`src/rtl/cpu_controller_pkg.sv`:
```
// Shared encodings for the accumulator CPU: opcodes, instruction-cycle phases, widths.
package cpu_controller_pkg;

  localparam int OPCODE_WIDTH = 3;
  localparam int PHASE_WIDTH  = 3;
  localparam int DATA_WIDTH   = 8;

  localparam logic [OPCODE_WIDTH-1:0] OP_HLT = 3'b000;
  localparam logic [OPCODE_WIDTH-1:0] OP_SKZ = 3'b001;
  localparam logic [OPCODE_WIDTH-1:0] OP_ADD = 3'b010;
  localparam logic [OPCODE_WIDTH-1:0] OP_AND = 3'b011;
  localparam logic [OPCODE_WIDTH-1:0] OP_XOR = 3'b100;
  localparam logic [OPCODE_WIDTH-1:0] OP_LDA = 3'b101;
  localparam logic [OPCODE_WIDTH-1:0] OP_STO = 3'b110;
  localparam logic [OPCODE_WIDTH-1:0] OP_JMP = 3'b111;

  // One phase per clock, eight phases per instruction, wrapping STORE -> INST_ADDR.
  typedef enum logic [PHASE_WIDTH-1:0] {
    PH_INST_ADDR  = 3'd0,
    PH_INST_FETCH = 3'd1,
    PH_INST_LOAD  = 3'd2,
    PH_IDLE       = 3'd3,
    PH_OP_ADDR    = 3'd4,
    PH_OP_FETCH   = 3'd5,
    PH_ALU_OP     = 3'd6,
    PH_STORE      = 3'd7
  } phase_e;

  // Opcodes that read an operand from memory and load the accumulator.
  function automatic logic is_aluop(input logic [OPCODE_WIDTH-1:0] op);
    return (op == OP_ADD) || (op == OP_AND) || (op == OP_XOR) || (op == OP_LDA);
  endfunction

endpackage

```
`src/rtl/cpu_controller.sv`:
```
// Sequencing controller: 8-phase instruction cycle counter with a sticky halt,
// decoding phase/opcode/zero into the datapath strobes.
module cpu_controller
  import cpu_controller_pkg::*;
(
  input  logic                    clk,
  input  logic                    rst,
  input  logic [OPCODE_WIDTH-1:0] opcode,
  input  logic                    zero,
  output logic                    sel,
  output logic                    rd,
  output logic                    ld_ir,
  output logic                    inc_pc,
  output logic                    ld_pc,
  output logic                    halt,
  output logic                    data_e,
  output logic                    ld_ac,
  output logic                    wr
);

  phase_e phase_q, phase_d;
  logic   halted_q, halted_d;
  logic   aluop;

  assign aluop = is_aluop(opcode);

  // State register: phase counter and halted flag, synchronous reset.
  always_ff @(posedge clk) begin
    if (rst) begin
      phase_q  <= PH_INST_ADDR;
      halted_q <= 1'b0;
    end else begin
      phase_q  <= phase_d;
      halted_q <= halted_d;
    end
  end

  // Next-state and strobe decode. Halt is set on the OP_ADDR edge of HLT, which
  // also advances the phase to OP_FETCH, where it then stays frozen.
  always_comb begin
    phase_d  = phase_q;
    halted_d = halted_q;
    sel      = 1'b0;
    rd       = 1'b0;
    ld_ir    = 1'b0;
    inc_pc   = 1'b0;
    ld_pc    = 1'b0;
    halt     = 1'b0;
    data_e   = 1'b0;
    ld_ac    = 1'b0;
    wr       = 1'b0;

    if (!halted_q) begin
      phase_d = phase_e'(phase_q + 1'b1);
      if (phase_q == PH_OP_ADDR && opcode == OP_HLT) halted_d = 1'b1;
    end

    // Reset masks every strobe so an abandoned instruction issues nothing.
    if (rst) begin
      halt = 1'b0;
    end else if (halted_q) begin
      halt = 1'b1;
    end else begin
      unique case (phase_q)
        PH_INST_ADDR:  sel = 1'b1;
        PH_INST_FETCH: begin
          sel = 1'b1;
          rd  = 1'b1;
        end
        PH_INST_LOAD, PH_IDLE: begin
          sel   = 1'b1;
          rd    = 1'b1;
          ld_ir = 1'b1;
        end
        PH_OP_ADDR:  inc_pc = 1'b1;
        PH_OP_FETCH: rd = aluop;
        PH_ALU_OP: begin
          rd     = aluop;
          inc_pc = (opcode == OP_SKZ) && zero;
          ld_pc  = (opcode == OP_JMP);
          data_e = (opcode == OP_STO);
        end
        PH_STORE: begin
          rd     = aluop;
          ld_ac  = aluop;
          ld_pc  = (opcode == OP_JMP);
          data_e = (opcode == OP_STO);
          wr     = (opcode == OP_STO);
        end
      endcase
    end
  end

endmodule

```
`config.mk`:
```
export PLATFORM = asap7
export DESIGN_NAME = cpu_controller
export DESIGN_NICKNAME = d
export VERILOG_FILES = /design/src/rtl/cpu_controller_pkg.sv /design/src/rtl/cpu_controller.sv
export SDC_FILE = /design/constraint.sdc
export NUM_CORES = 1
export LEC_CHECK = 0
export ABC_AREA = 1
export BUFFER_PORTS_ARGS = -buffer_cell BUFx2_ASAP7_75t_R
export CAP_MARGIN = 20
export CORE_UTILIZATION = 30
export CORNER = TC
export CTS_CLUSTER_SIZE = 25
export DETAILED_ROUTE_END_ITERATION = 10
export MAX_ROUTING_LAYER = M5
export SLEW_MARGIN = 20
export SYNTH_ARGS = -nofsm -noshare
export SYNTH_HDL_FRONTEND = slang
export SYNTH_SLANG_ARGS = --single-unit
export TNS_END_PERCENT = 20
```
`constraint.sdc`:
```
# times in ps, capacitances in fF
create_clock -name clk -period 190 [get_ports clk]
set_input_delay 9.5 -clock clk [delete_from_list [all_inputs] [get_ports clk]]
set_output_delay 9.5 -clock clk [all_outputs]
set_load 10 [all_outputs]
```
==> flow_summary.toml, run 1 <==
[power_and_ir_drop]
power_density_nw_per_um2 = 10700
ir_worst_vdd_mv = 2.16
total_power_mw = 0.0939
power.leakage_nw = 8.97

[layout]
stdcell_area_um2 = 8.79
drive_above_1_share = 0.586
diodes = 0
synthToLayoutAreaGrowth_pct = 57.4
multi_input_area_um2 = 3.91
final_core_util = 0.509
instances_no_fill = 100
seqCellArea_um2 = 1.18
filler_cell_count = 104
num-nets-final = 77

[logic_synthesis]
ys_types = 20
yosys.area.top_type = "DFFHQNx1"
synth_most_common_cell = "INVx1"
synth_seq_cells = 4
synthTopCellsByCount = "INVx1 (7), NAND2x1 (6), NOR2x1 (5), AND3x1 (4), DFFHQNx1 (4)"
yosys_most_used_dff = "DFFHQNx1"
postSynth.asyncResetShare = 0
syn_nets = 54
synth-simple-area-share = 0.520
syn_inst = 48
yosysTopAreaCellShare = 0.209
seq_area_frac_synth = 0.209
synth_compound_area_frac = 0.131
syn_area_per_cell_um2 = 0.116
synth_area_leaders = "DFFHQNx1 (21%), NAND2x1 (9.4%), NOR2x1 (7.8%), NOR2x2 (7.8%), AND3x1 (6.3%)"
synth_comb_area_leader = "simple AND/OR/NAND/NOR gates"
yosysWarnings = 1
synthXorXnorAreaFrac = 0.0287
synthAdderAreaFrac = 0
synth_area_um2 = 5.58

[drt]
drt-wirelength-per-cell_um = 1.10
vias = 470
drtIter0Drc = 4
finalWirelength_um = 110
post-route-drc-count = 0
first_pass_iters = 2
ant_nets = 0
vias_per_cell = 4.70

[hold_path]
worstHoldPathType = "in -> reg"

[place]
dp.cells = 95
numPortBuffers = 14
place_congestion = 0.508
place_area_um2 = 7.71
dpl_worst_slack_ps = 3.51
dp_hpwl_um = 90.1

[global_route]
first_global_vias = 481
grt_overflow_total = 0
grt_pass1_wl_um = 188
grt_max_degree = 6
top_usage_layer = "M3"
gr-usage-m3 = 0.0711
grt_util_m2 = 0.0701
grtUsagem4 = 0.0289
track_usage = 0.0479

[clocking]
clkSinkCount = 4
cts_buffers = 3
ctsHoldBuffers = 0
htreeDepth = 1
cts_tree = "built"
cts_root_buf = "BUFx2"
insertion_delay_ps = 35
cts_buffer_depth = 2
path_clk_slew_ps = 12

[timing]
fin_skew_ps = 2.65
finalCritPeriodShare = 1.12
worst_slew_pin_slew_ps = 51.7
maxSlewHeadroom = 0.838
hold_viol_final = 0
rsz0062_at_grt = "true"
post-route-worst-setup-slack_ps = -22.7
fin_setup_tns_ps = -114
setup_viol = 8
fmax_ghz = 4.70
slew_viol_final = 0
timing.hold.ws_ps = 6.52
fin_crit_ps = 213

[critical_path]
cp.arrival_ps = 203
critPathKind = "reg -> out"
r2r_cells = 4
rrSetupSlack_ps = 28
reg2reg_from = "phase_q[0]"
cp-startpoint = "phase_q[2]"
worstSetupEndpoint = "inc_pc"
startpoint_type = "flip-flop"
worstPathMaxFanout = 3
reg2reg_to = "phase_q[0]"
required_ps = 181
cp-end-kind = "output port"

[floorplanning]
die_w_um = 6.31
fp.dieH_um = 6.31
dieArea_um2 = 39.9
row_count = 15
initial_utilization = 0.323
design.portCount = 15
core_area_um2 = 17.3

[status]
status = "finished with violations"
violations = "setup timing"

[job]
maxCapViolCount = 0
[final cells by class]
type	count	area share
timing repair buffer	20	0.237
sequential	4	0.134
clock buffer	4	0.0332
multi-input combinational	34	0.444
tap	30	0.0995
inverter	8	0.0514
[power by group]
| part | total (mW) | switching (mW) | leakage, nW | internal [mW] |
|---|---|---|---|---|
| Clock | 0.0320 | 0.0110 | 0.273 | 0.0210 |
| Sequential | 0.0296 | 0.00249 | 0.950 | 0.0271 |
| Combinational | 0.0323 | 0.0190 | 7.75 | 0.0132 |
[worst max-delay path, stage by stage, from the launching register on]
cell,delay [ps]
DFFHQNx1,68
NOR2x2,24
AND2x2,25
NAND2x1,11
AOI21x1,12
BUFx6f,25
[per-layer routing]
layer / share of wire / wire length, um
M2: 0.39 / 43
M3: 0.47 / 52
M4: 0.073 / 8
M5: 0.045 / 5
M6: 0 / 0
M7: 0 / 0
[worst min path at each step]
stage	start	end	slack [ps]	depth (start not counted)
2_1_floorplan	rst	phase_q[1]	19	2
3_3_place_gp	rst	halted_q	45	4
3_5_place_dp	rst	halted_q	46	4
4_1_cts	rst	phase_q[1]	7	3
5_1_grt	rst	phase_q[1]	6	3
6_report	rst	phase_q[1]	7	3
[sequential cells by signal, indices dropped and copies added, names as in the netlist]
name and count:
phase_q 3, halted_q 1
[placed cells by master (no fill, tap or decap)]
master	n
AND3x1	4
NAND2x1	4
AND2x4	1
AND2x2	3
BUFx2	9
AOI211x1	1
NAND3x1	1
INVx1	4
INVx2	2
BUFx4f	2
DFFHQNx2	1
NOR2x2	3
INVx4	1
OAI21x1	2
AND4x2	1
DFFHQNx1	3
XNOR2x2	1
BUFx3	7
NOR2x1	5
NOR3x1	2
INVx3	1
AOI21x1	2
AO21x1	1
NAND2x2	3
BUFx6f	6
[timing repair]
| action | in CTS | in global routing |
|---|---|---|
| pin swaps | 4 | 1 |
| setup buffers | 0 | 1 |
| cloned | 0 | 0 |
| hold endpoints to repair | 0 | 0 |
| setup endpoints to repair | 9 | 9 |
| resized for setup | 24 | 3 |
[kinds of logic (layout without fill, tap and decap cells)]
family / count (synthesis) / count (layout)
AO/OA/AOI/OAI: 6 / 6
XOR/XNOR: 1 / 1
buffers and inverters: 10 / 32
flip-flops: 4 / 4
AND/OR/NAND/NOR: 27 / 27
Power figures use the tool's default switching activity.
==> run 2: changes to the inputs <==
--- a/config.mk
+++ b/config.mk
@@ -6,12 +6,14 @@
 export NUM_CORES = 1
 export LEC_CHECK = 0
 export ABC_AREA = 1
+export ABC_CLOCK_PERIOD_IN_PS = 190
 export BUFFER_PORTS_ARGS = -buffer_cell BUFx2_ASAP7_75t_R
 export CAP_MARGIN = 20
-export CORE_UTILIZATION = 30
+export CORE_AREA = 1 1 5.1 5.3
 export CORNER = TC
 export CTS_CLUSTER_SIZE = 25
 export DETAILED_ROUTE_END_ITERATION = 10
+export DIE_AREA = 0 0 6.1 6.3
 export MAX_ROUTING_LAYER = M5
 export SLEW_MARGIN = 20
 export SYNTH_ARGS = -nofsm -noshare
==> flow_summary.toml, run 2 (synthesized netlist as in run 1, its figures left out) <==
[layout]
drive_above_1_share = 0.592
top_register = "phase_q"
diodes = 0
num-nets-final = 78
reg_top3 = "phase_q: 3 flops, halted_q: 1 flops"
instances_no_fill = 101
final_common_cell = "BUFx2"
largest_reg_flops = 3
final_cell_mix = "BUFx2 (9), BUFx3 (8), BUFx6f (7), NOR2x1 (5), NAND2x1 (5)"
filler_cell_count = 95
synthToLayoutAreaGrowth_pct = 62.4

[clocking]
insertion_delay_ps = 35
htreeDepth = 1
cts_buffers = 3
cts_root_buf = "BUFx2"
clkSinkCount = 4
cts_buffer_depth = 2
ctsHoldBuffers = 0
path_clk_slew_ps = 12
cts_tree = "built"

[timing]
hold_viol_final = 0
maxSlewHeadroom = 0.842
post-route-worst-setup-slack_ps = -24.0
fmax_ghz = 4.67
rsz0062_at_grt = "true"
slew_viol_final = 0
finalCritPeriodShare = 1.13
fin_setup_tns_ps = -116
fin_crit_ps = 214
setup_viol = 8
fin_skew_ps = 2.37
worst_slew_pin_slew_ps = 50.6

[critical_path]
r2r_cells = 4
worstSetupPathDepth = 6
crit_slowest_cell = "DFFHQNx2"
rrSetupSlack_ps = 36
startpoint_type = "flip-flop"
crit_chain = "INVx4 > NOR2x2 > NAND2x2 > NOR2x2 > AND2x4 > BUFx12f"
cp-startpoint = "halted_q"
critPathKind = "reg -> out"
required_ps = 181
cp.arrival_ps = 204
reg2reg_to = "phase_q[2]"
worstSetupEndpoint = "wr"
crit_family = "simple AND/OR/NAND/NOR gates"
worstPathMaxFanout = 4
reg2reg_from = "phase_q[1]"
cp-end-kind = "output port"
critPathMaxStageDelay_ps = 65
crit_buf_inv = 2
crit_top_cell = "NOR2x2"

[global_route]
track_usage = 0.0516
grt_max_degree = 6
grt_pass1_wl_um = 194
first_global_vias = 486
grt_overflow_total = 0

[place]
numPortBuffers = 14
dp_hpwl_um = 91.7
dp.cells = 96
place_congestion = 0.501

[drt]
drt-wirelength-per-cell_um = 1.10
vias = 458
first_pass_iters = 1
finalWirelength_um = 111
vias_per_cell = 4.53
ant_nets = 0
post-route-drc-count = 0
drtIter0Drc = 0

[hold_path]
worstHoldPathType = "in -> reg"

[floorplanning]
row_count = 15
die_w_um = 6.10
core_area_um2 = 16.4
design.portCount = 15
dieArea_um2 = 38.4
fp.dieH_um = 6.30
initial_utilization = 0.340

[status]
status = "finished with violations"
violations = "setup timing"

[power_and_ir_drop]
power.leakage_nw = 9.88
power_density_nw_per_um2 = 10400
ir_worst_vdd_mv = 2.17

[job]
maxCapViolCount = 0
-- run 2: cell count changes in the layout (fill, tap and decap cells not counted), sizes merged --
cell / delta
BUF: +1
-- run 2: worst min path at each step --
stage,slack [ps],cells past startpoint,end,startpoint
floorplan,19,2,phase_q[1],rst
global placement,45,3,phase_q[1],rst
detailed placement,45,3,phase_q[1],rst
CTS,6,3,phase_q[1],rst
global route,7,3,phase_q[1],rst
finish,5,3,phase_q[1],rst
-- run 2: area by class of cell --
class | count | area [um^2] | area share
inverters | 8 | 0.452 | 0.0498
well taps | 30 | 0.875 | 0.0965
repair buffers | 21 | 2.35 | 0.259
clock buffers | 4 | 0.292 | 0.0322
multi-input cells | 34 | 3.91 | 0.431
flip-flops and latches | 4 | 1.20 | 0.132
-- run 2: tightest hold or removal path: stages --
cell	delay [ps]
BUFx2	19
AO21x1	17
AOI21x1	8
-- run 2: metal layers --
metal	routed length, um	global-route usage	share of wire
M7	0	-	0
M6	0	-	0
M5	8	0.0261	0.072
M4	5	0.00803	0.045
M3	55	0.0797	0.50
M2	42	0.0789	0.38
-- run 2: timing repair --
action                     in CTS  in global routing
pin swaps                       4                  1
cloned                          0                  0
gates resized for setup        27                  4
setup buffers                   0                  1
setup endpoints to repair       9                  9
-- run 2: power by group --
group / total, mW / switching, mW / internal (mW)
combinational: 0.0327 / 0.0188 / 0.0138
sequential: 0.0300 / 0.00266 / 0.0273
clock: 0.0319 / 0.0109 / 0.0210
-- run 2: per-stage QoR --
step,instance area (um^2),total power [mW],utilization,setup slack (ps),hold WS [ps]
2_1_floorplan,5.61,0.0523,-,-6.81,18.7
3_3_place_gp,7.80,0.0592,0.476,2.78,45.3
3_5_place_dp,7.80,0.0590,0.476,0.836,45.1
4_1_cts,8.85,0.0939,0.540,-26.2,6.49
5_1_grt,9.07,0.0976,0.553,-30.7,7.06
6_report,9.07,0.0945,0.553,-24.0,5.27
==> run 3: changes to the inputs <==
--- a/config.mk
+++ b/config.mk
@@ -15,7 +15,7 @@
 export DETAILED_ROUTE_END_ITERATION = 10
 export DIE_AREA = 0 0 6.1 6.3
 export MAX_ROUTING_LAYER = M5
-export SLEW_MARGIN = 20
+export SKIP_LAST_GASP = 1
 export SYNTH_ARGS = -nofsm -noshare
 export SYNTH_HDL_FRONTEND = slang
 export SYNTH_SLANG_ARGS = --single-unit
==> flow_summary.toml, run 3 (synthesized netlist as in run 1, its figures left out) <==
[status]
status = "finished with violations"
violations = "setup timing"

[power_and_ir_drop]
power.leakage_nw = 8.23
ir_worst_vdd_mv = 2.16
power_density_nw_per_um2 = 10800
total_power_mw = 0.0916

[floorplanning]
dieArea_um2 = 38.4
die_w_um = 6.10
row_count = 15
design.portCount = 15
core_area_um2 = 16.4
initial_utilization = 0.340
fp.dieH_um = 6.30

[global_route]
grt_max_degree = 6
track_usage = 0.0498
gr-usage-m3 = 0.0757
grtUsagem4 = 0.00573
grt_overflow_total = 0
first_global_vias = 491
grt_pass1_wl_um = 189
grt_util_m2 = 0.0789
top_usage_layer = "M2"

[critical_path]
crit_buf_inv = 1
cp.arrival_ps = 202
critPathKind = "reg -> out"
reg2reg_to = "phase_q[2]"
crit_family = "flip-flops"
critPathMaxStageDelay_ps = 72
crit_chain = "NOR2x2 > AND2x4 > NAND2x2 > AOI21x1 > BUFx6f"
startpoint_type = "flip-flop"
rrSetupSlack_ps = 35
cp-end-kind = "output port"
reg2reg_from = "phase_q[2]"
crit_slowest_cell = "DFFHQNx2"
r2r_cells = 4
worstPathMaxFanout = 5
required_ps = 181

[job]
maxCapViolCount = 0

[timing]
worst_slew_pin_slew_ps = 50.8
rsz0062_at_grt = "true"
hold_viol_final = 0
fin_crit_ps = 211
maxSlewHeadroom = 0.841
slew_viol_final = 0
fmax_ghz = 4.74
fin_setup_tns_ps = -144
setup_viol = 9
post-route-worst-setup-slack_ps = -21.1
fin_skew_ps = 2.37
finalCritPeriodShare = 1.11

[layout]
diodes = 0
multi_input_area_um2 = 3.97
final_cell_mix = "BUFx2 (12), BUFx3 (10), NOR2x1 (5), INVx1 (5)"
synthToLayoutAreaGrowth_pct = 52.2
top_register = "phase_q"
seqCellArea_um2 = 1.20
stdcell_area_um2 = 8.50
final_common_cell = "BUFx2"
filler_cell_count = 98
num-nets-final = 77
largest_reg_flops = 3
reg_top3 = "phase_q: 3 flops, halted_q: 1 flops"
drive_above_1_share = 0.586

[drt]
drt-wirelength-per-cell_um = 1.04
finalWirelength_um = 104
drtIter0Drc = 0
vias_per_cell = 4.54
vias = 454
first_pass_iters = 1
ant_nets = 0
post-route-drc-count = 0

[clocking]
cts_tree = "built"
post-cts-setup-buffers = 0
cts_root_buf = "BUFx2"
clkSinkCount = 4
insertion_delay_ps = 35
cts_buffers = 3
cts_buffer_depth = 2
ctsHoldBuffers = 0
path_clk_slew_ps = 12
htreeDepth = 1

[place]
place_congestion = 0.501
place_area_um2 = 7.80
dp_hpwl_um = 91.7
numPortBuffers = 14

[hold_path]
worstHoldPathType = "in -> reg"
hold_path_end = "phase_q[1]"
min-delay-start = "rst"
holdPathStages = 3
==> run 3: changes by cell type in the layout (fill, tap and decap cells not counted), sizes merged <==
cell	previous run	this run
BUF	25	24
==> run 3: power breakdown <==
part / total, mW / internal, mW / leakage (nW) / switching [mW]
combinational: 0.0298 / 0.0116 / 6.95 / 0.0182
sequential: 0.0300 / 0.0273 / 1.00 / 0.00265
clock: 0.0319 / 0.0210 / 0.273 / 0.0109
total: 0.0916 / 0.0599 / 8.23 / 0.0318
==> run 3: repair_timing <==
action | CTS | global route
endpoints found under the setup margin | 9 | 9
resized for setup | 10 | 5
pin swaps | 3 | 3
==> run 3: per-layer routing <==
layer / share of wire / wire length [um]
M2: 0.38 / 39
M3: 0.48 / 50
M4: 0.058 / 6
M5: 0.067 / 7
M6: 0 / 0
M7: 0 / 0
==> run 3: area by class of cell <==
class / count / share of cell area
sequential: 4 / 0.141
clock buffer: 4 / 0.0343
timing repair buffer: 20 / 0.206
tap: 30 / 0.103
multi-input combinational: 34 / 0.467
inverter: 8 / 0.0497
==> run 3: metrics by stage <==
stage	hold WS, ps	worst slack (ps)	std cells	utilization
after floorplan	18.7	-6.81	48	-
after global placement	45.3	2.78	96	0.476
after detailed placement	45.1	0.836	96	0.476
after CTS	6.49	-26.4	100	0.508
after global routing	7.06	-27.3	100	0.518
final	5.18	-21.1	100	0.518
==> run 3: tightest hold or removal path, stage by stage <==
cell     delay [ps]
BUFx2            19
AO21x1           17
AOI21x1           8
==> run 3: worst max-delay path by stage <==
stage	start	to	slack, ps	cells past startpoint
2_1_floorplan	halted_q	wr	-7	5
3_3_place_gp	phase_q[2]	ld_ac	3	4
3_5_place_dp	phase_q[1]	wr	0.8	5
4_1_cts	phase_q[1]	ld_ac	-26	4
5_1_grt	phase_q[1]	inc_pc	-27	5
6_report	phase_q[1]	inc_pc	-21	5
